This design was run with a modified .lib file in place of the original IHP SG13G2 PDK's. Gate delays, capacitances and power were changed (see the excerpt below), so these are not the results of the original IHP SG13G2. The PDK's .lef, .gds and wire RC files are unchanged.

[config.mk]
export PLATFORM = ihp-sg13g2
export DESIGN_NAME = serial_comp_nbit
export DESIGN_NICKNAME = d
export VERILOG_FILES = /design/src/rtl/serial_comp_pkg.sv /design/src/rtl/cmp_bit_cell.sv /design/src/rtl/serial_comp_nbit.sv
export SDC_FILE = /design/constraint.sdc
export NUM_CORES = 1
export LEC_CHECK = 0
export ABC_AREA = 1
export ABC_CLOCK_PERIOD_IN_PS = 800
export BUFFER_PORTS_ARGS = -buffer_cell sg13g2_buf_2
export CORE_MARGIN = 20
export CORE_UTILIZATION = 50
export DETAILED_ROUTE_END_ITERATION = 6
export LIB_FILES = /design/modified/sg13g2_stdcell_typ_1p20V_25C.lib
export MAX_ROUTING_LAYER = Metal4
export PLACE_DENSITY = 0.74
export SLEW_MARGIN = 30
export SYNTH_ARGS = -nofsm -noshare
export SYNTH_HDL_FRONTEND = slang
export SYNTH_SLANG_ARGS = --single-unit
[constraint.sdc]
create_clock -name clk -period 0.8 [get_ports clk]
set_clock_uncertainty 0.1 [all_clocks]
set_input_delay 0.08 -clock clk [delete_from_list [all_inputs] [get_ports clk]]
set_output_delay 0.08 -clock clk [all_outputs]
set_load 0.1 [all_outputs]
[src/rtl/serial_comp_pkg.sv]
// Shared types for the bit-serial magnitude comparator: FSM state encoding
// and the bit-step counter width helper.
package serial_comp_pkg;

    typedef enum logic [1:0] {
        IDLE  = 2'd0,
        SHIFT = 2'd1,
        DONE  = 2'd2
    } state_t;

    // Counter must reach WIDTH itself without wrapping, hence the extra bit.
    function automatic int cnt_width(input int width);
        return $clog2(width) + 1;
    endfunction

endpackage

[src/rtl/cmp_bit_cell.sv]
// Single-bit unsigned comparison cell: flags a<b, a==b and a>b for one bit pair.
module cmp_bit_cell (
    input  logic a,
    input  logic b,
    output logic l,
    output logic e,
    output logic g
);

    assign l = ~a & b;
    assign e = ~(a ^ b);
    assign g = a & ~b;

endmodule

[src/rtl/serial_comp_nbit.sv]
// Bit-serial MSB-first magnitude comparator with fixed WIDTH+1 cycle latency.
// Define SERIAL_COMP_SIGNED_EN to treat operands as two's complement.
module serial_comp_nbit
    import serial_comp_pkg::*;
#(
    parameter int WIDTH = 8
) (
    input  logic             clk,
    input  logic             rst_n,
    input  logic             start,
    input  logic [WIDTH-1:0] a,
    input  logic [WIDTH-1:0] b,
    output logic             busy,
    output logic             done,
    output logic             l,
    output logic             e,
    output logic             g
);

    localparam int CW = cnt_width(WIDTH);
    localparam logic [CW-1:0] LAST_STEP = CW'(WIDTH - 1);

`ifdef SERIAL_COMP_SIGNED_EN
    localparam bit SIGNED_OPS = 1'b1;
`else
    localparam bit SIGNED_OPS = 1'b0;
`endif

    state_t           state;
    logic [WIDTH-1:0] sh_a;
    logic [WIDTH-1:0] sh_b;
    logic [CW-1:0]    cnt;
    logic             decided;
    logic             dir_lt;

    logic             bit_l;
    logic             bit_e;
    logic             bit_g;
    logic             step_lt;

    cmp_bit_cell u_cell (
        .a (sh_a[WIDTH-1]),
        .b (sh_b[WIDTH-1]),
        .l (bit_l),
        .e (bit_e),
        .g (bit_g)
    );

    // A set sign bit means the smaller value, so the MSB step flips direction.
    always_comb begin
        step_lt = bit_l;
        if (SIGNED_OPS && cnt == '0)
            step_lt = bit_g;
    end

    always_ff @(posedge clk or negedge rst_n) begin
        if (!rst_n) begin
            state   <= IDLE;
            sh_a    <= '0;
            sh_b    <= '0;
            cnt     <= '0;
            decided <= 1'b0;
            dir_lt  <= 1'b0;
            busy    <= 1'b0;
            done    <= 1'b0;
            l       <= 1'b0;
            e       <= 1'b0;
            g       <= 1'b0;
        end else begin
            case (state)
                IDLE: begin
                    done <= 1'b0;
                    if (start) begin
                        sh_a    <= a;
                        sh_b    <= b;
                        cnt     <= '0;
                        decided <= 1'b0;
                        dir_lt  <= 1'b0;
                        l       <= 1'b0;
                        e       <= 1'b0;
                        g       <= 1'b0;
                        busy    <= 1'b1;
                        state   <= SHIFT;
                    end
                end
                SHIFT: begin
                    // Only the first differing pair counts; all WIDTH steps still run.
                    if (!decided && !bit_e) begin
                        decided <= 1'b1;
                        dir_lt  <= step_lt;
                    end
                    sh_a <= {sh_a[WIDTH-2:0], 1'b0};
                    sh_b <= {sh_b[WIDTH-2:0], 1'b0};
                    cnt  <= cnt + 1'b1;
                    if (cnt == LAST_STEP)
                        state <= DONE;
                end
                DONE: begin
                    l     <= decided & dir_lt;
                    g     <= decided & ~dir_lt;
                    e     <= ~decided;
                    done  <= 1'b1;
                    busy  <= 1'b0;
                    state <= IDLE;
                end
                default: begin
                    state <= IDLE;
                end
            endcase
        end
    end

endmodule

[ihp-sg13g2_excerpts/config.mk]
# Excerpt of ihp-sg13g2/config.mk
# The design's config.mk overrides what is set with ?=.
export DONT_USE_CELLS += \
sg13g2_lgcp_1 \
sg13g2_sighold \
sg13g2_slgcp_1 \
sg13g2_dfrbp_2
export MIN_ROUTING_LAYER    ?= Metal2
export MAX_ROUTING_LAYER    ?= Metal5
[ihp-sg13g2_excerpts/tech.lef]
# Excerpt of ihp-sg13g2/lef/sg13g2_tech.lef
LAYER Metal2
  TYPE ROUTING ;
  DIRECTION VERTICAL ;
  PITCH 0.48 ;
  WIDTH 0.20 ;
END Metal2
LAYER Metal3
  TYPE ROUTING ;
  DIRECTION HORIZONTAL ;
  PITCH 0.42 ;
  WIDTH 0.20 ;
END Metal3
LAYER Metal4
  TYPE ROUTING ;
  DIRECTION VERTICAL ;
  PITCH 0.48 ;
  WIDTH 0.20 ;
END Metal4
LAYER Metal5
  TYPE ROUTING ;
  DIRECTION HORIZONTAL ;
  PITCH 0.42 ;
  WIDTH 0.20 ;
END Metal5
# Excerpt of ihp-sg13g2/lef/sg13g2_stdcell.lef
SITE CoreSite
  CLASS CORE ;
  SIZE 0.48 BY 3.78 ;
END CoreSite
[ihp-sg13g2_excerpts/setRC.tcl]
# Excerpt of ihp-sg13g2/setRC.tcl
# Resistance in kohm and capacitance in pF, per um of wire. Final timing uses extracted values instead.
set_layer_rc -layer Metal2 -resistance 2.53519E-03 -capacitance 1.69121E-04
set_layer_rc -layer Metal3 -resistance 1.54329E-03 -capacitance 1.82832E-04
set_layer_rc -layer Metal4 -resistance 6.31424E-04 -capacitance 1.66454E-04
set_layer_rc -layer Metal5 -resistance 6.84051E-04 -capacitance 8.57431E-05
set_wire_rc -signal -resistance 2.07259E-03 -capacitance 1.73072E-04
set_wire_rc -clock -resistance 2.48603E-03 -capacitance 1.44812E-04
[ihp-sg13g2_excerpts/modified/cells.lib]
/* modified .lib (not the original values) */
/* Excerpt of the modified library that the flow read. Cells: for some kinds of gate, the type with
   the most total area after synthesis (run 1). It also covers part of the worst setup path after
   layout (run 1). Some of that path's arcs have their delay table, with only the index points near
   the path's slews and loads. Of an arc's conditions, only those that set its delay on the path are
   kept. Further tables are examples, with their first few index points only. Everything else is
   left out. */
/* /design/modified/sg13g2_stdcell_typ_1p20V_25C.lib (modified) */
library (sg13g2_stdcell_typ_1p20V_25C) {
  delay_model : table_lookup;
  capacitive_load_unit (1,pf);
  leakage_power_unit : "1pW";
  time_unit : "1ns";
  voltage_unit : "1V";
  nom_voltage : 1.2;
  power_lut_template (POWER_7x7ds1) {
    variable_1 : input_transition_time;
    variable_2 : total_output_net_capacitance;
  }
  lu_table_template (TIMING_DELAY_7x7ds1) {
    variable_1 : input_net_transition;
    variable_2 : total_output_net_capacitance;
  }
  power_lut_template (passive_POWER_7x1ds1) {
    variable_1 : input_transition_time;
  }
  cell (sg13g2_a21oi_1) {
    area : 9.072;
    cell_leakage_power : 76.6996;
    pin (Y) {
      direction : "output";
      function : "!((A1*A2)+B1)";
      timing () {
        related_pin : "A1";
        timing_sense : negative_unate;
        timing_type : combinational;
        cell_rise (TIMING_DELAY_7x7ds1) {
          index_1 ("0.0186, 0.0966");
          index_2 ("0.001, 0.0234, 0.039");
          values ( \
            "0.0478484, 0.182277, 0.274111", \
            "0.0741008, 0.215385, 0.307651" \
          );
        }
      }
    }
    pin (A1) {
      direction : "input";
      capacitance : 0.00316462;
      rise_capacitance : 0.00313522;
      fall_capacitance : 0.00319402;
    }
    pin (A2) {
      direction : "input";
      capacitance : 0.00320196;
      rise_capacitance : 0.00325061;
      fall_capacitance : 0.00315332;
    }
    pin (B1) {
      direction : "input";
      capacitance : 0.0030222;
      rise_capacitance : 0.00309624;
      fall_capacitance : 0.00294818;
    }
  }
  cell (sg13g2_and2_1) {
    area : 9.072;
    cell_leakage_power : 90.8226;
    pin (X) {
      direction : "output";
      function : "(A*B)";
      timing () {
        related_pin : "A";
        timing_sense : positive_unate;
        timing_type : combinational;
        cell_rise (TIMING_DELAY_7x7ds1) {
          index_1 ("0.0186, 0.0966, 0.174");
          index_2 ("0.001, 0.0234");
          values ( \
            "0.0397785, 0.0810492", \
            "0.0590923, 0.100947", \
            "0.0717666, 0.114117" \
          );
        }
      }
    }
    pin (A) {
      direction : "input";
      capacitance : 0.00244086;
      rise_capacitance : 0.0024426;
      fall_capacitance : 0.00243911;
    }
    pin (B) {
      direction : "input";
      capacitance : 0.00243468;
      rise_capacitance : 0.00248592;
      fall_capacitance : 0.00238343;
    }
  }
  cell (sg13g2_buf_1) {
    area : 7.2576;
    cell_leakage_power : 77.2219;
    pin (X) {
      direction : "output";
      function : "A";
    }
    pin (A) {
      direction : "input";
      capacitance : 0.00201442;
      rise_capacitance : 0.00204053;
      fall_capacitance : 0.0019883;
    }
  }
  cell (sg13g2_buf_2) {
    area : 9.072;
    pin (X) {
      direction : "output";
      function : "A";
      timing () {
        related_pin : "A";
        timing_sense : positive_unate;
        timing_type : combinational;
        cell_fall (TIMING_DELAY_7x7ds1) {
          index_1 ("0.0186, 0.0966");
          index_2 ("0.001, 0.0468, 0.078");
          values ( \
            "0.0335762, 0.0674124, 0.0867383", \
            "0.0535308, 0.088082, 0.107455" \
          );
        }
      }
    }
    pin (A) {
      direction : "input";
      capacitance : 0.00233114;
      rise_capacitance : 0.00237007;
      fall_capacitance : 0.00229221;
    }
  }
  cell (sg13g2_dfrbpq_1) {
    area : 48.9888;
    cell_leakage_power : 536.042;
    pin (Q) {
      direction : "output";
      function : "IQ";
      timing () {
        related_pin : "CLK";
        timing_sense : non_unate;
        timing_type : rising_edge;
        cell_rise (TIMING_DELAY_7x7ds1) {
          index_1 ("0.0186, 0.0966");
          index_2 ("0.0234, 0.039");
          values ( \
            "0.183891, 0.219844", \
            "0.215553, 0.251601" \
          );
        }
      }
    }
    pin (CLK) {
      direction : "input";
      capacitance : 0.00279738;
      rise_capacitance : 0.00299904;
      fall_capacitance : 0.0025621;
      internal_power () {
        rise_power (passive_POWER_7x1ds1) {
          index_1 ("0.0186, 0.0966");
          values ( \
            "0.0102735, 0.00991427" \
          );
        }
      }
    }
    pin (D) {
      direction : "input";
      capacitance : 0.00143382;
      rise_capacitance : 0.00142363;
      fall_capacitance : 0.00144402;
    }
    pin (RESET_B) {
      direction : "input";
      capacitance : 0.00513753;
      rise_capacitance : 0.00514756;
      fall_capacitance : 0.00512916;
    }
    ff (IQ,IQN) {
      clear : "RESET_B'";
      clocked_on : "CLK";
      next_state : "D";
    }
  }
  cell (sg13g2_inv_1) {
    area : 5.4432;
    cell_leakage_power : 68.0435;
    pin (Y) {
      direction : "output";
      function : "!(A)";
      timing () {
        related_pin : "A";
        timing_sense : negative_unate;
        timing_type : combinational;
        cell_rise (TIMING_DELAY_7x7ds1) {
          index_1 ("0.0186, 0.0966");
          index_2 ("0.001, 0.0234, 0.039");
          values ( \
            "0.0146009, 0.0602768, 0.0909773", \
            "0.0282817, 0.0904391, 0.122363" \
          );
        }
      }
    }
    pin (A) {
      direction : "input";
      capacitance : 0.00283878;
      rise_capacitance : 0.00289001;
      fall_capacitance : 0.00278755;
    }
  }
  cell (sg13g2_mux2_1) {
    area : 18.144;
    cell_leakage_power : 219.242;
    pin (X) {
      direction : "output";
      function : "(!S*A0)+(S*A1)";
      timing () {
        related_pin : "A1";
        timing_sense : positive_unate;
        timing_type : combinational;
        cell_fall (TIMING_DELAY_7x7ds1) {
          index_1 ("0.0186, 0.0966");
          index_2 ("0.001, 0.0234, 0.039");
          values ( \
            "0.0775948, 0.137414, 0.167428", \
            "0.10294, 0.16355, 0.193719" \
          );
        }
      }
    }
    pin (A0) {
      direction : "input";
      capacitance : 0.00230786;
      rise_capacitance : 0.0023431;
      fall_capacitance : 0.00227261;
    }
    pin (A1) {
      direction : "input";
      capacitance : 0.00239423;
      rise_capacitance : 0.00242933;
      fall_capacitance : 0.00235913;
    }
    pin (S) {
      direction : "input";
      capacitance : 0.00419176;
      rise_capacitance : 0.00423017;
      fall_capacitance : 0.00415334;
    }
  }
  cell (sg13g2_nand2_1) {
    area : 7.2576;
    cell_leakage_power : 64.9965;
    pin (Y) {
      direction : "output";
      function : "!(A*B)";
      timing () {
        related_pin : "A";
        timing_sense : negative_unate;
        timing_type : combinational;
        cell_rise (TIMING_DELAY_7x7ds1) {
          index_1 ("0.0186, 0.0966");
          index_2 ("0.001, 0.0234");
          values ( \
            "0.0188559, 0.072094", \
            "0.0362756, 0.107496" \
          );
        }
      }
      internal_power () {
        related_pin : "B";
        rise_power (POWER_7x7ds1) {
          index_1 ("0.0186, 0.0966");
          index_2 ("0.001, 0.0234, 0.039");
          values ( \
            "0.00272377, 0.00292979, 0.00289532", \
            "0.00251076, 0.00273971, 0.00274696" \
          );
        }
      }
    }
    pin (A) {
      direction : "input";
      capacitance : 0.00251076;
      rise_capacitance : 0.00254705;
      fall_capacitance : 0.00247447;
    }
    pin (B) {
      direction : "input";
      capacitance : 0.00259096;
      rise_capacitance : 0.00269355;
      fall_capacitance : 0.00248837;
    }
  }
  cell (sg13g2_nand2_2) {
    area : 10.8864;
    pin (Y) {
      direction : "output";
      function : "!(A*B)";
      timing () {
        related_pin : "B";
        timing_sense : negative_unate;
        timing_type : combinational;
        cell_fall (TIMING_DELAY_7x7ds1) {
          index_1 ("0.0966, 0.174, 0.3294");
          index_2 ("0.001, 0.0468, 0.078");
          values ( \
            "0.0476051, 0.141227, 0.19701", \
            "0.0587028, 0.167413, 0.225723", \
            "0.0725733, 0.210406, 0.275715" \
          );
        }
      }
    }
    pin (A) {
      direction : "input";
      capacitance : 0.00486471;
      rise_capacitance : 0.00494527;
      fall_capacitance : 0.00478416;
    }
    pin (B) {
      direction : "input";
      capacitance : 0.00497042;
      rise_capacitance : 0.00517851;
      fall_capacitance : 0.00476234;
    }
  }
  cell (sg13g2_nor3_1) {
    area : 9.072;
    cell_leakage_power : 86.5265;
    pin (Y) {
      direction : "output";
      function : "!(A+B+C)";
      timing () {
        related_pin : "A";
        timing_sense : negative_unate;
        timing_type : combinational;
        cell_rise (TIMING_DELAY_7x7ds1) {
          index_1 ("0.0186, 0.0966");
          index_2 ("0.001, 0.0234");
          values ( \
            "0.0759989, 0.272846", \
            "0.101317, 0.299954" \
          );
        }
      }
    }
    pin (A) {
      direction : "input";
      capacitance : 0.00231845;
      rise_capacitance : 0.002287;
      fall_capacitance : 0.0023499;
    }
    pin (B) {
      direction : "input";
      capacitance : 0.00232714;
      rise_capacitance : 0.00231974;
      fall_capacitance : 0.00233455;
    }
    pin (C) {
      direction : "input";
      capacitance : 0.00223205;
      rise_capacitance : 0.00229166;
      fall_capacitance : 0.00217243;
    }
  }
  cell (sg13g2_o21ai_1) {
    area : 9.072;
    cell_leakage_power : 94.98;
    pin (Y) {
      direction : "output";
      function : "!((A1+A2)*B1)";
      timing () {
        related_pin : "B1";
        timing_sense : negative_unate;
        timing_type : combinational;
        when : "(!A1 * A2)";
        cell_fall (TIMING_DELAY_7x7ds1) {
          index_1 ("0.0186, 0.0966");
          index_2 ("0.001, 0.0234");
          values ( \
            "0.0195408, 0.0802694", \
            "0.032844, 0.105539" \
          );
        }
      }
      internal_power () {
        related_pin : "B1";
        rise_power (POWER_7x7ds1) {
          index_1 ("0.0186, 0.0966, 0.174");
          index_2 ("0.001, 0.0234, 0.039");
          values ( \
            "0.00193328, 0.00251954, 0.00251084", \
            "0.0017582, 0.0022501, 0.00229459", \
            "0.00192746, 0.00208497, 0.00224063" \
          );
        }
      }
    }
    pin (A1) {
      direction : "input";
      capacitance : 0.0032704;
      rise_capacitance : 0.00336025;
      fall_capacitance : 0.00318055;
    }
    pin (A2) {
      direction : "input";
      capacitance : 0.00324038;
      rise_capacitance : 0.00342171;
      fall_capacitance : 0.00305905;
    }
    pin (B1) {
      direction : "input";
      capacitance : 0.00311334;
      rise_capacitance : 0.00320063;
      fall_capacitance : 0.00302605;
    }
  }
}
The following results are with the modified .lib, not the original.
# Use of the excerpt's cells after synthesis (run 1)
# synth_cells_by_type
lib_cell,count,total_area_um2
dfrbpq_1,29,1420.7
o21ai_1,39,353.8
nand2_1,42,304.8
inv_1,24,130.6
mux2_1,2,36.3
buf_1,3,21.8
a21oi_1,2,18.1
buf_2,2,18.1
nor3_1,2,18.1
nand2_2,1,10.9
and2_1,1,9.1
other types (6),11,108.9
total,158,2451.3

# Cell delays on the worst setup path of the routed design (run 1)
# With extracted wires. A load is pins plus wire; the timer also models wire resistance, so a delay can differ from the table's value at that load.
# layout_path_start
kind,reg-to-reg
launch_clk_at_ns,0.1051
# layout_arcs
lib_cell,arc,edges,input_wire_delay_ns,in_slew_ns,load_cap_pF,cell_delay_ns,t_out_ns
dfrbpq_1,CLK->Q,rise->rise,0.0000,0.0199,0.0330,0.2063,0.3114
nand2_2,B->Y,rise->fall,0.0002,0.1153,0.0125,0.0747,0.3863
buf_2,A->X,fall->fall,0.0001,0.0470,0.0361,0.0665,0.4529
buf_2,A->X,fall->fall,0.0006,0.0373,0.0310,0.0604,0.5140
nand2_1,A->Y,fall->rise,0.0002,0.0327,0.0046,0.0310,0.5452
o21ai_1,B1->Y,rise->fall,0.0000,0.0252,0.0047,0.0310,0.5762
mux2_1,A1->X,fall->fall,0.0000,0.0304,0.0028,0.0862,0.6624
# layout_path_end
t_arrival_ns,0.6624
t_required_ns,0.7095
path_slack_ns,0.0470

The following results are with the modified .lib, not the original.
==> impl_results.md, run 1 <==
- Status: finished, final reports clean
- Clock latency at the later pin of the worst-skew pair: 0.11 ns
- Final WS setup: 0.0470 ns
- Congestion Overflow GR: 0
- Post-Place Cell Area: about 2700 um2
- Metal4 wire len: 95 um
- Peak supply drop: 19.6 mV
- Syn Area/Cell: 15.5 um2
- CTS tree: done
- Final Max Tran Viols: 0
- Post-synth design cell area: roughly 2500 um2
- Cell count after synthesis: about 160
- RSZ-0062 raised after global routing: no
- Io pins: 24
- Clk buf depth: 2
- CP Launch Point: state[0]
- Antenna Diode Count: 0
- Port bufs: 23
- Commonest cells after routing, fill and taps aside: nand2_1 (42), o21ai_1 (39), dfrbpq_1 (29)
- Fill count: approximately 230
- DRT iter0 DRCs: 93
- Final hold violation count: 0
- Crit path arrival time: ~0.66 ns
- Nets: 222
- Clock H-tree levels: 3
- Max-cap violations: 0
- CP endpoint: sh_a[6]
- Post-cts sizing count: 0
- Max Freq: between 1 and 1.5 GHz
- Pin count of the biggest net entering global routing: 9
- Critical Path Source Type: flop
- Vias/cell: between 5 and 6
- TritonCTS buffer count: 9
- Initial core utilization: 0.548
- Via count: approximately 1.1k
- Worst slew pin tran: between 0.1 and 0.15 ns
- Leakage power: 103 nW
- Most common cell after layout, fill and taps aside: nand2_1
- Chip Height: between 100 and 150 um
- WL Metal3: 1760 um
- Final setup violation count: 0
- Max-Slew Margin vs Limit: 0.952
- GR Util All Layers: 0.0710
- Dpl hpwl: between 3000 and 4000 um
- # rows: 17
- Tapcell count: 0
- Synthesized flop and latch total: 29
- Hold Path Class: input pin to flop
- DIE WIDTH: 110 um
- Initial antenna violation count: 0
- Post-CTS Setup Bufs: 0
- First-pass DRT Iterations: 4
- DRT Metal2 WL: 2270 um
- Pwr Total: 5.39 mW
- Crit share post-route: 0.941
- Die area: 12,100 um2
- Share of cells above drive strength 1: 0.191
- Crit path required time: about 0.71 ns
- Wirelength per Cell: 20.2 um
- CTS root buf: buf_4
- WL final: 4120 um
- Cell area power density: 1860 nW/um2
- Critical R2R Capture: sh_a[6]
- Syn-to-layout area delta: 18.4%
- Distinct cells, synth: 17
- Origin of the critical flop-to-flop path: state[0]
- Clock sink total: 29
- Yosys synthesis warning count: 1
- Clock-pin slew on the worst setup and hold paths: about 0.020 ns
- Core region area: 4470 um2
- Syn Nets: approximately 180
- Vias in the first global route: 1,171
- DRC violations left: 0
- Fin Setup TNS: 0 ns
- Cells on worst reg2reg path: 6
- Finished Cell Area: around 2900 um2
- Pre-CTS setup slack: 0.0568 ns
- CP Class: flop to flop
- R2r setup slk: 0.05 ns
- Max-fanout violation count: 0
- Post-synthesis sequential area ratio: 0.580
- Hold_ws: 0.0130 ns
- First-pass GRT wire length: 6810 um
- GPL Wtd Cong: 0.630
- Peak fanout along the critical path: 8
- ANT nets after route: 0
- Crit. End Element: flop
- Min cycle time layout: 0.753 ns
-- cell usage after synthesis, drive strengths merged --
library cell	number	area (um2)
a21o	1	12.7
a21oi	2	18.1
and2	1	9.07
buf	6	54.4
dfrbpq	29	1420
inv	25	138
mux2	2	36.3
nand2	43	316
nand2b	4	36.3
nand3	3	27.2
nor2	1	10.9
nor3	2	18.1
o21ai	39	354
-- worst max-delay path: stages (launching register included) --
cell      delay [ns]
dfrbpq_1        0.21
nand2_2         0.07
buf_2           0.07
buf_2           0.06
nand2_1         0.03
o21ai_1         0.03
mux2_1          0.09
-- where the power goes --
group / total, mW / switching [mW] / internal [mW]
sequential: 2.91 / 0.220 / 2.69
combinational: 1.80 / 1.17 / 0.635
clock: 0.673 / 0.334 / 0.339
-- worst min-delay path by stage --
stage	startpoint	endpoint	slack (ns)	cells after the start
floorplan	rst_n	busy	0.06	0
global placement	b[0]	sh_b[0]	0.09	3
detailed placement	b[0]	sh_b[0]	0.09	3
CTS	start	busy	0.01	3
global route	rst_n	sh_a[4]	0.01	1
finish	start	busy	0.01	3
-- flip-flops by register name, summed over array words and instances (netlist names) --
register	flops
g	1
cnt	4
sh_b	8
done	1
dir_lt	1
e	1
l	1
busy	1
sh_a	8
state	2
decided	1
-- cell families (layout without fill, tap and decap cells) --
logic type,after synthesis,count (layout),synth area share
AO/OA/AOI/OAI,42,42,0.157
buffers and inverters,31,77,0.0785
AND/OR/NAND/NOR,54,54,0.170
multiplexers,2,2,0.0148
flip-flops,29,29,0.580
-- what timing repair did --
action | CTS | global route
hold buffers | 2 | 0
endpoints found under the setup margin | 0 | 0
endpoints found under the hold margin | 2 | 0
-- per-layer routing --
layer / up-vias / track usage / part of all wire
Metal4: 0 / 0 / 0.023
Metal2: 476 / 0.135 / 0.55
Metal5: - / - / 0
Metal1: 616 / - / -
Metal3: 17 / 0.0762 / 0.43
-- stage by stage --
| step | util | cells |
|---|---|---|
| floorplan | - | 158 |
| CTS | 0.649 | 204 |
| global placement | 0.609 | 190 |
| detailed placement | 0.609 | 190 |
| finish | 0.649 | 204 |
| global route | 0.649 | 204 |
-- cell type report --
class / count / area [um2] / share of cell area
Sequential cell: 29 / 1420 / 0.490
Multi-Input combinational cell: 98 / 838 / 0.289
Timing Repair Buffer: 40 / 357 / 0.123
Inverter: 25 / 138 / 0.0475
Clock buffer: 9 / 131 / 0.0450
Clock inverter: 3 / 16.3 / 0.00563
Power figures use the tool's default switching activity.
==> run 2: changes to the inputs <==
--- a/config.mk
+++ b/config.mk
@@ -14,6 +14,7 @@
 export LIB_FILES = /design/modified/sg13g2_stdcell_typ_1p20V_25C.lib
 export MAX_ROUTING_LAYER = Metal4
 export PLACE_DENSITY = 0.74
+export SETUP_SLACK_MARGIN = 0.4
 export SLEW_MARGIN = 30
 export SYNTH_ARGS = -nofsm -noshare
 export SYNTH_HDL_FRONTEND = slang
The following results are with the modified .lib, not the original.
==> run 2 against run 1 <==
  * Die area did not move
  * Critical path depth rose by 1
  * The run now ends with hold timing unresolved
  * Register-to-register slack improved by 0.04 ns
  * Highest routed layer unchanged
  * Hold slack got worse by 0.032 ns
  * Global-route usage rose by 1.2 points
  * Flip-flop and latch count did not move
  * Design area rose by 29%
  * Combinational power rose by 86%
==> impl_results.md, run 2 (same netlist as run 1, synthesis figures left out) <==
- Final hold violation count: 2 (+2)
- Nets: 267 (+20%)
- Pre-CTS setup slack: 0.0960 ns (+0.0392 ns)
- Initial core utilization: 0.548 (unchanged)
- Vias in the first global route: 1,367 (+17%)
- Crit. End Element: flop
- CTS tree: done
- Critical Path Source Type: flop
- Clock sink total: 29 (unchanged)
- Clk buf depth: 2 (unchanged)
- Max-cap violations: 0 (unchanged)
- Final core utilization: 0.836 (+0.187)
- Most common cell after layout, fill and taps aside: o21ai_1
- CP Class: flop to flop
- Max-fanout violation count: 0 (unchanged)
- Hold depth: 3 (unchanged)
- RSZ-0062 raised after global routing: yes
- Max-Slew Margin vs Limit: 0.948 (-0.00315)
- Core region area: 4470 um2 (unchanged)
- Cell area power density: 1890 nW/um2 (+2.0%)
- Hold path start: a[0]
- CTS root buf: buf_4
- Largest registers: sh_a x8, sh_b x8, cnt x4
- Dpl hpwl: 3340 um (+6.8%)
- Port bufs: 23 (unchanged)
- Fin Setup TNS: 0 ns (unchanged)
- Leakage power: 75.3 nW (-27%)
- Clock-pin slew on the worst setup and hold paths: 0.02 ns (about the same)
- Pin count of the biggest net entering global routing: 9 (unchanged)
- Hold_ws: -0.0188 ns (-0.0317 ns)
- DIE WIDTH: 110 um (unchanged)
- DRT iter0 DRCs: 88 (-5.4%)
- Placed instance count: 193 (+1.6%)
- Cells on worst reg2reg path: 7 (+1)
- Syn-to-layout area delta: 52.6%
- ANT nets after route: 0 (unchanged)
- Crit share post-route: 0.887 (-0.0539)
- GPL Wtd Cong: 0.624 (-0.94%)
- Die area: 12,100 um2 (unchanged)
- Finished Cell Area: 3740 um2 (+29%)
- Commonest cells after routing, fill and taps aside: o21ai_1 (39), buf_1 (38), buf_2 (31)
- First-pass DRT Iterations: 4 (unchanged)
- Crit path required time: 0.71 ns (about the same)
- Critical R2R Capture: sh_a[5]
- WL final: 5860 um (+42%)
- Clock H-tree levels: 3 (unchanged)
- Peak fanout along the critical path: 8 (unchanged)
- Vias/cell: 5.77 (+6.1%)
- # rows: 17 (unchanged)
- Status: finished with violations
- R2r setup slk: 0.09 ns (+0.04 ns)
- GR Util All Layers: 0.0829 (+0.0118)
- Tapcell count: 0 (unchanged)
- Final setup violation count: 0 (unchanged)
- Initial antenna violation count: 0 (unchanged)
- Violated checks: hold timing
- Clock latency at the later pin of the worst-skew pair: 0.11 ns (about the same)
- Worst Hold End: sh_a[0]
- Crit path arrival time: 0.62 ns (-0.04 ns)
- Hold Path Class: input pin to flop
- Final WS setup: 0.0902 ns (+0.0431 ns)
- Worst slew pin tran: 0.129 ns (+0.00789 ns)
- Post-Place Cell Area: 2780 um2 (+2.0%)
- Antenna Diode Count: 0 (unchanged)
- Peak supply drop: 26.1 mV (+33%)
- First-pass GRT wire length: 7920 um (+16%)
- Chip Height: 110 um (unchanged)
- TritonCTS buffer count: 9 (unchanged)
- Final Max Tran Viols: 0 (unchanged)
- Origin of the critical flop-to-flop path: state[1]
- Share of cells above drive strength 1: 0.387 (+0.196)
- Congestion Overflow GR: 0 (unchanged)
- Max Freq: 1.41 GHz (+6.1%)
- Cell Count, Final, Fillers Out: 253 (+24%)
- DRC violations left: 0 (unchanged)
- Io pins: 24 (unchanged)
- Via count: 1,459 (+32%)
- Min cycle time layout: 0.710 ns (-0.0431 ns)
- Wirelength per Cell: 23.2 um (+15%)
==> run 2: cell types whose count changed in the layout (fill, tap and decap cells not counted), sizes merged <==
cell | previous run | this run
dlygate4sd3 | 2 | 0
buf | 47 | 98
==> run 2: timing repair <==
action / in CTS / in global routing
setup endpoints to repair: 34 / 34
cloned: 0 / 0
pin swaps: 14 / 15
endpoints found under the hold margin: 2 / 2
setup buffers: 33 / 11
resized for setup: 36 / 34
==> run 2: through the flow <==
step	hold slack (ns)	total power [mW]
detailed placement	0.0962	4.79
CTS	-0.0188	6.25
floorplan	0.0559	4.42
finish	-0.0188	7.08
global route	-0.0164	7.43
global placement	0.0950	4.70
==> run 2: worst max path at each step <==
stage / from / to / slack, ns / cells after the start
floorplan: state[0] / sh_a[6] / 0.19 / 4
CTS: state[1] / sh_a[7] / 0.14 / 7
finish: state[1] / sh_a[5] / 0.09 / 7
global route: state[1] / cnt[0] / 0.06 / 9
global placement: state[0] / sh_a[1] / 0.12 / 6
detailed placement: state[0] / cnt[3] / 0.1 / 6
==> run 2: routing by layer <==
| metal | vias up | track usage | wire, um | share of wire |
|---|---|---|---|---|
| Metal1 | 710 | - | - | - |
| Metal2 | 679 | 0.156 | 3200 | 0.55 |
| Metal3 | 70 | 0.0871 | 2250 | 0.38 |
| Metal4 | 0 | 0.00355 | 409 | 0.070 |
| Metal5 | - | - | 0 | 0 |
==> run 2: report_power, final <==
| part | switching (mW) | total, mW | internal [mW] |
|---|---|---|---|
| logic | 1.72 | 3.35 | 1.63 |
| registers | 0.235 | 2.97 | 2.73 |
| clock network | 0.376 | 0.761 | 0.385 |
==> run 2: layout make-up <==
cell class | count | area, um2
Clock buffer | 13 | 160
Clock inverter | 3 | 16.3
Fill cell | 137 | 733
Inverter | 25 | 154
Multi-Input combinational cell | 98 | 922
Sequential cell | 29 | 1440
Timing Repair Buffer | 85 | 1050
==> run 2: worst max-delay path, stage by stage (launching register included) <==
cell and delay (ns):
dfrbpq_2 0.15, inv_2 0.02, nand2_2 0.08, buf_8 0.06
buf_8 0.04, o21ai_1 0.07, nand2_2 0.06, o21ai_1 0.02
==> run 3: changes to the inputs <==
--- a/config.mk
+++ b/config.mk
@@ -14,7 +14,7 @@
 export LIB_FILES = /design/modified/sg13g2_stdcell_typ_1p20V_25C.lib
 export MAX_ROUTING_LAYER = Metal4
 export PLACE_DENSITY = 0.74
-export SETUP_SLACK_MARGIN = 0.4
+export SETUP_SLACK_MARGIN = 0.05
 export SLEW_MARGIN = 30
 export SYNTH_ARGS = -nofsm -noshare
 export SYNTH_HDL_FRONTEND = slang
The following results are with the modified .lib, not the original.
==> run 3 against run 2 <==
  * The run now ends clean
  * Routed wire length down 29%
  * Design area down 22%
  * Sequential power decreased by 2%
  * Clock-buffer cell count fell by 4
  * Critical endpoint is now sh_a[6]
==> impl_results.md, run 3 (same netlist as run 1, synthesis figures left out) <==
- Pre-CTS setup slack: 0.0568 ns (-0.0392 ns)
- First-pass DRT Iterations: 4 (unchanged)
- Critical R2R Capture: sh_a[6]
- Via count: 1,124 (-23%)
- Clk buf depth: 2 (unchanged)
- Max Freq: 1.43 GHz (+1.2%)
- Clock H-tree levels: 3 (unchanged)
- WL final: 4160 um (-29%)
- Largest registers: sh_a x8, sh_b x8, cnt x4
- Cell area power density: 1860 nW/um2 (-1.7%)
- Initial antenna violation count: 0 (unchanged)
- Cells on worst reg2reg path: 6 (-1)
- Status: finished, final reports clean
- Crit path arrival time: 0.61 ns (about the same)
- Final WS setup: 0.0989 ns (+0.00871 ns)
- Pwr Total: 5.44 mW (-23%)
- Tapcell count: 0 (unchanged)
- Commonest cells after routing, fill and taps aside: nand2_1 (42), o21ai_1 (39), dfrbpq_1 (27)
- Worst slew pin tran: 0.121 ns (-0.00796 ns)
- Fin Setup TNS: 0 ns (unchanged)
- First-pass GRT wire length: 6810 um (-14%)
- Placed instance count: 190 (-1.6%)
- Dpl hpwl: 3130 um (-6.4%)
- Max-cap violations: 0 (unchanged)
- Max-Slew Margin vs Limit: 0.952 (+0.00318)
- Final Max Tran Viols: 0 (unchanged)
- Clock latency at the later pin of the worst-skew pair: 0.11 ns (about the same)
- Cell Count, Final, Fillers Out: 204 (-19%)
- Core region area: 4470 um2 (unchanged)
- DRT iter0 DRCs: 89 (+1.1%)
- Antenna Diode Count: 0 (unchanged)
- Chip Height: 110 um (unchanged)
- Crit path required time: 0.71 ns (about the same)
- CP Class: flop to flop
- Wirelength per Cell: 20.4 um (-12%)
- Clock sink total: 29 (unchanged)
- Nets: 222 (-17%)
- Io pins: 24 (unchanged)
- Origin of the critical flop-to-flop path: state[0]
- Leakage power: 101 nW (+35%)
- Initial core utilization: 0.548 (unchanged)
- Crit share post-route: 0.876 (-0.0109)
- Clock-pin slew on the worst setup and hold paths: 0.02 ns (about the same)
- Min cycle time layout: 0.701 ns (-0.00871 ns)
- ANT nets after route: 0 (unchanged)
- TritonCTS buffer count: 9 (unchanged)
- GPL Wtd Cong: 0.630 (+0.95%)
- Peak supply drop: 18.5 mV (-29%)
- Pin count of the biggest net entering global routing: 9 (unchanged)
- DRC violations left: 0 (unchanged)
- Port bufs: 23 (unchanged)
- RSZ-0062 raised after global routing: no
- Die area: 12,100 um2 (unchanged)
- Share of cells above drive strength 1: 0.211 (-0.177)
- Vias in the first global route: 1,171 (-14%)
- CP Launch Point: state[0]
- Crit. End Element: flop
- Final setup violation count: 0 (unchanged)
- Max-fanout violation count: 0 (unchanged)
- Hold_ws: 0.0168 ns (+0.0356 ns)
- Critical Path Source Type: flop
- R2r setup slk: 0.1 ns (about the same)
- Vias/cell: 5.51 (-4.5%)
- Final hold violation count: 0 (-2)
- DIE WIDTH: 110 um (unchanged)
- Syn-to-layout area delta: 19.1%
- Peak fanout along the critical path: 8 (unchanged)
- Congestion Overflow GR: 0 (unchanged)
- CTS root buf: buf_4
- Hold Path Class: input pin to async pin
- # rows: 17 (unchanged)
- CTS tree: done
- Most common cell after layout, fill and taps aside: nand2_1
- GR Util All Layers: 0.0710 (-0.0118)
## run 3: changes by cell type in the layout (fill, tap and decap cells not counted), sizes merged
cell,before,now
dlygate4sd3,0,2
buf,98,47
## run 3: metrics by stage
step	instance area, um2	utilization
3_3_place_gp	2720	0.609
4_1_cts	2900	0.649
3_5_place_dp	2720	0.609
2_1_floorplan	2450	-
6_report	2920	0.653
5_1_grt	2920	0.653
## run 3: worst max-delay path, stage by stage (launching register included)
cell and delay [ns]:
dfrbpq_2 0.18, nand2_2 0.07, buf_4 0.05, buf_2 0.06, nand2_1 0.03, o21ai_1 0.03
mux2_1 0.09
## run 3: where the power goes
group	internal, mW	switching [mW]	total, mW
registers	2.70	0.219	2.92
clock network	0.339	0.332	0.671
logic	0.662	1.18	1.85
## run 3: repair_timing
item,4_1_cts,5_1_grt
gates resized for setup,0,6
setup buffers,0,0
hold buffers,2,0
hold endpoints to repair,2,0
endpoints found under the setup margin,0,15
## run 3: metal layers
metal,wire [um],track usage,share of wire,vias to the layer above
Metal5,0,-,0,-
Metal3,1770,0.0762,0.42,29
Metal4,129,0,0.031,0
Metal2,2270,0.135,0.54,480
Metal1,-,-,-,615
## run 3: how the worst max path moves through the flow
| stage | endpoint | slack (ns) | depth (start not counted) |
|---|---|---|---|
| after CTS | sh_a[6] | 0.05 | 6 |
| after detailed placement | sh_a[6] | 0.06 | 6 |
| final | sh_a[6] | 0.1 | 6 |
| after global routing | sh_b[5] | 0.05 | 8 |
| after global placement | sh_a[6] | 0.08 | 6 |
| after floorplan | e | 0.05 | 1 |
## run 3: cell type report
cell class	instances	area, um2
Timing Repair Buffer	40	370
Inverter	25	140
Multi-Input combinational cell	98	838
Fill cell	233	1550
Sequential cell	29	1420
Clock inverter	3	16.3
Clock buffer	9	131
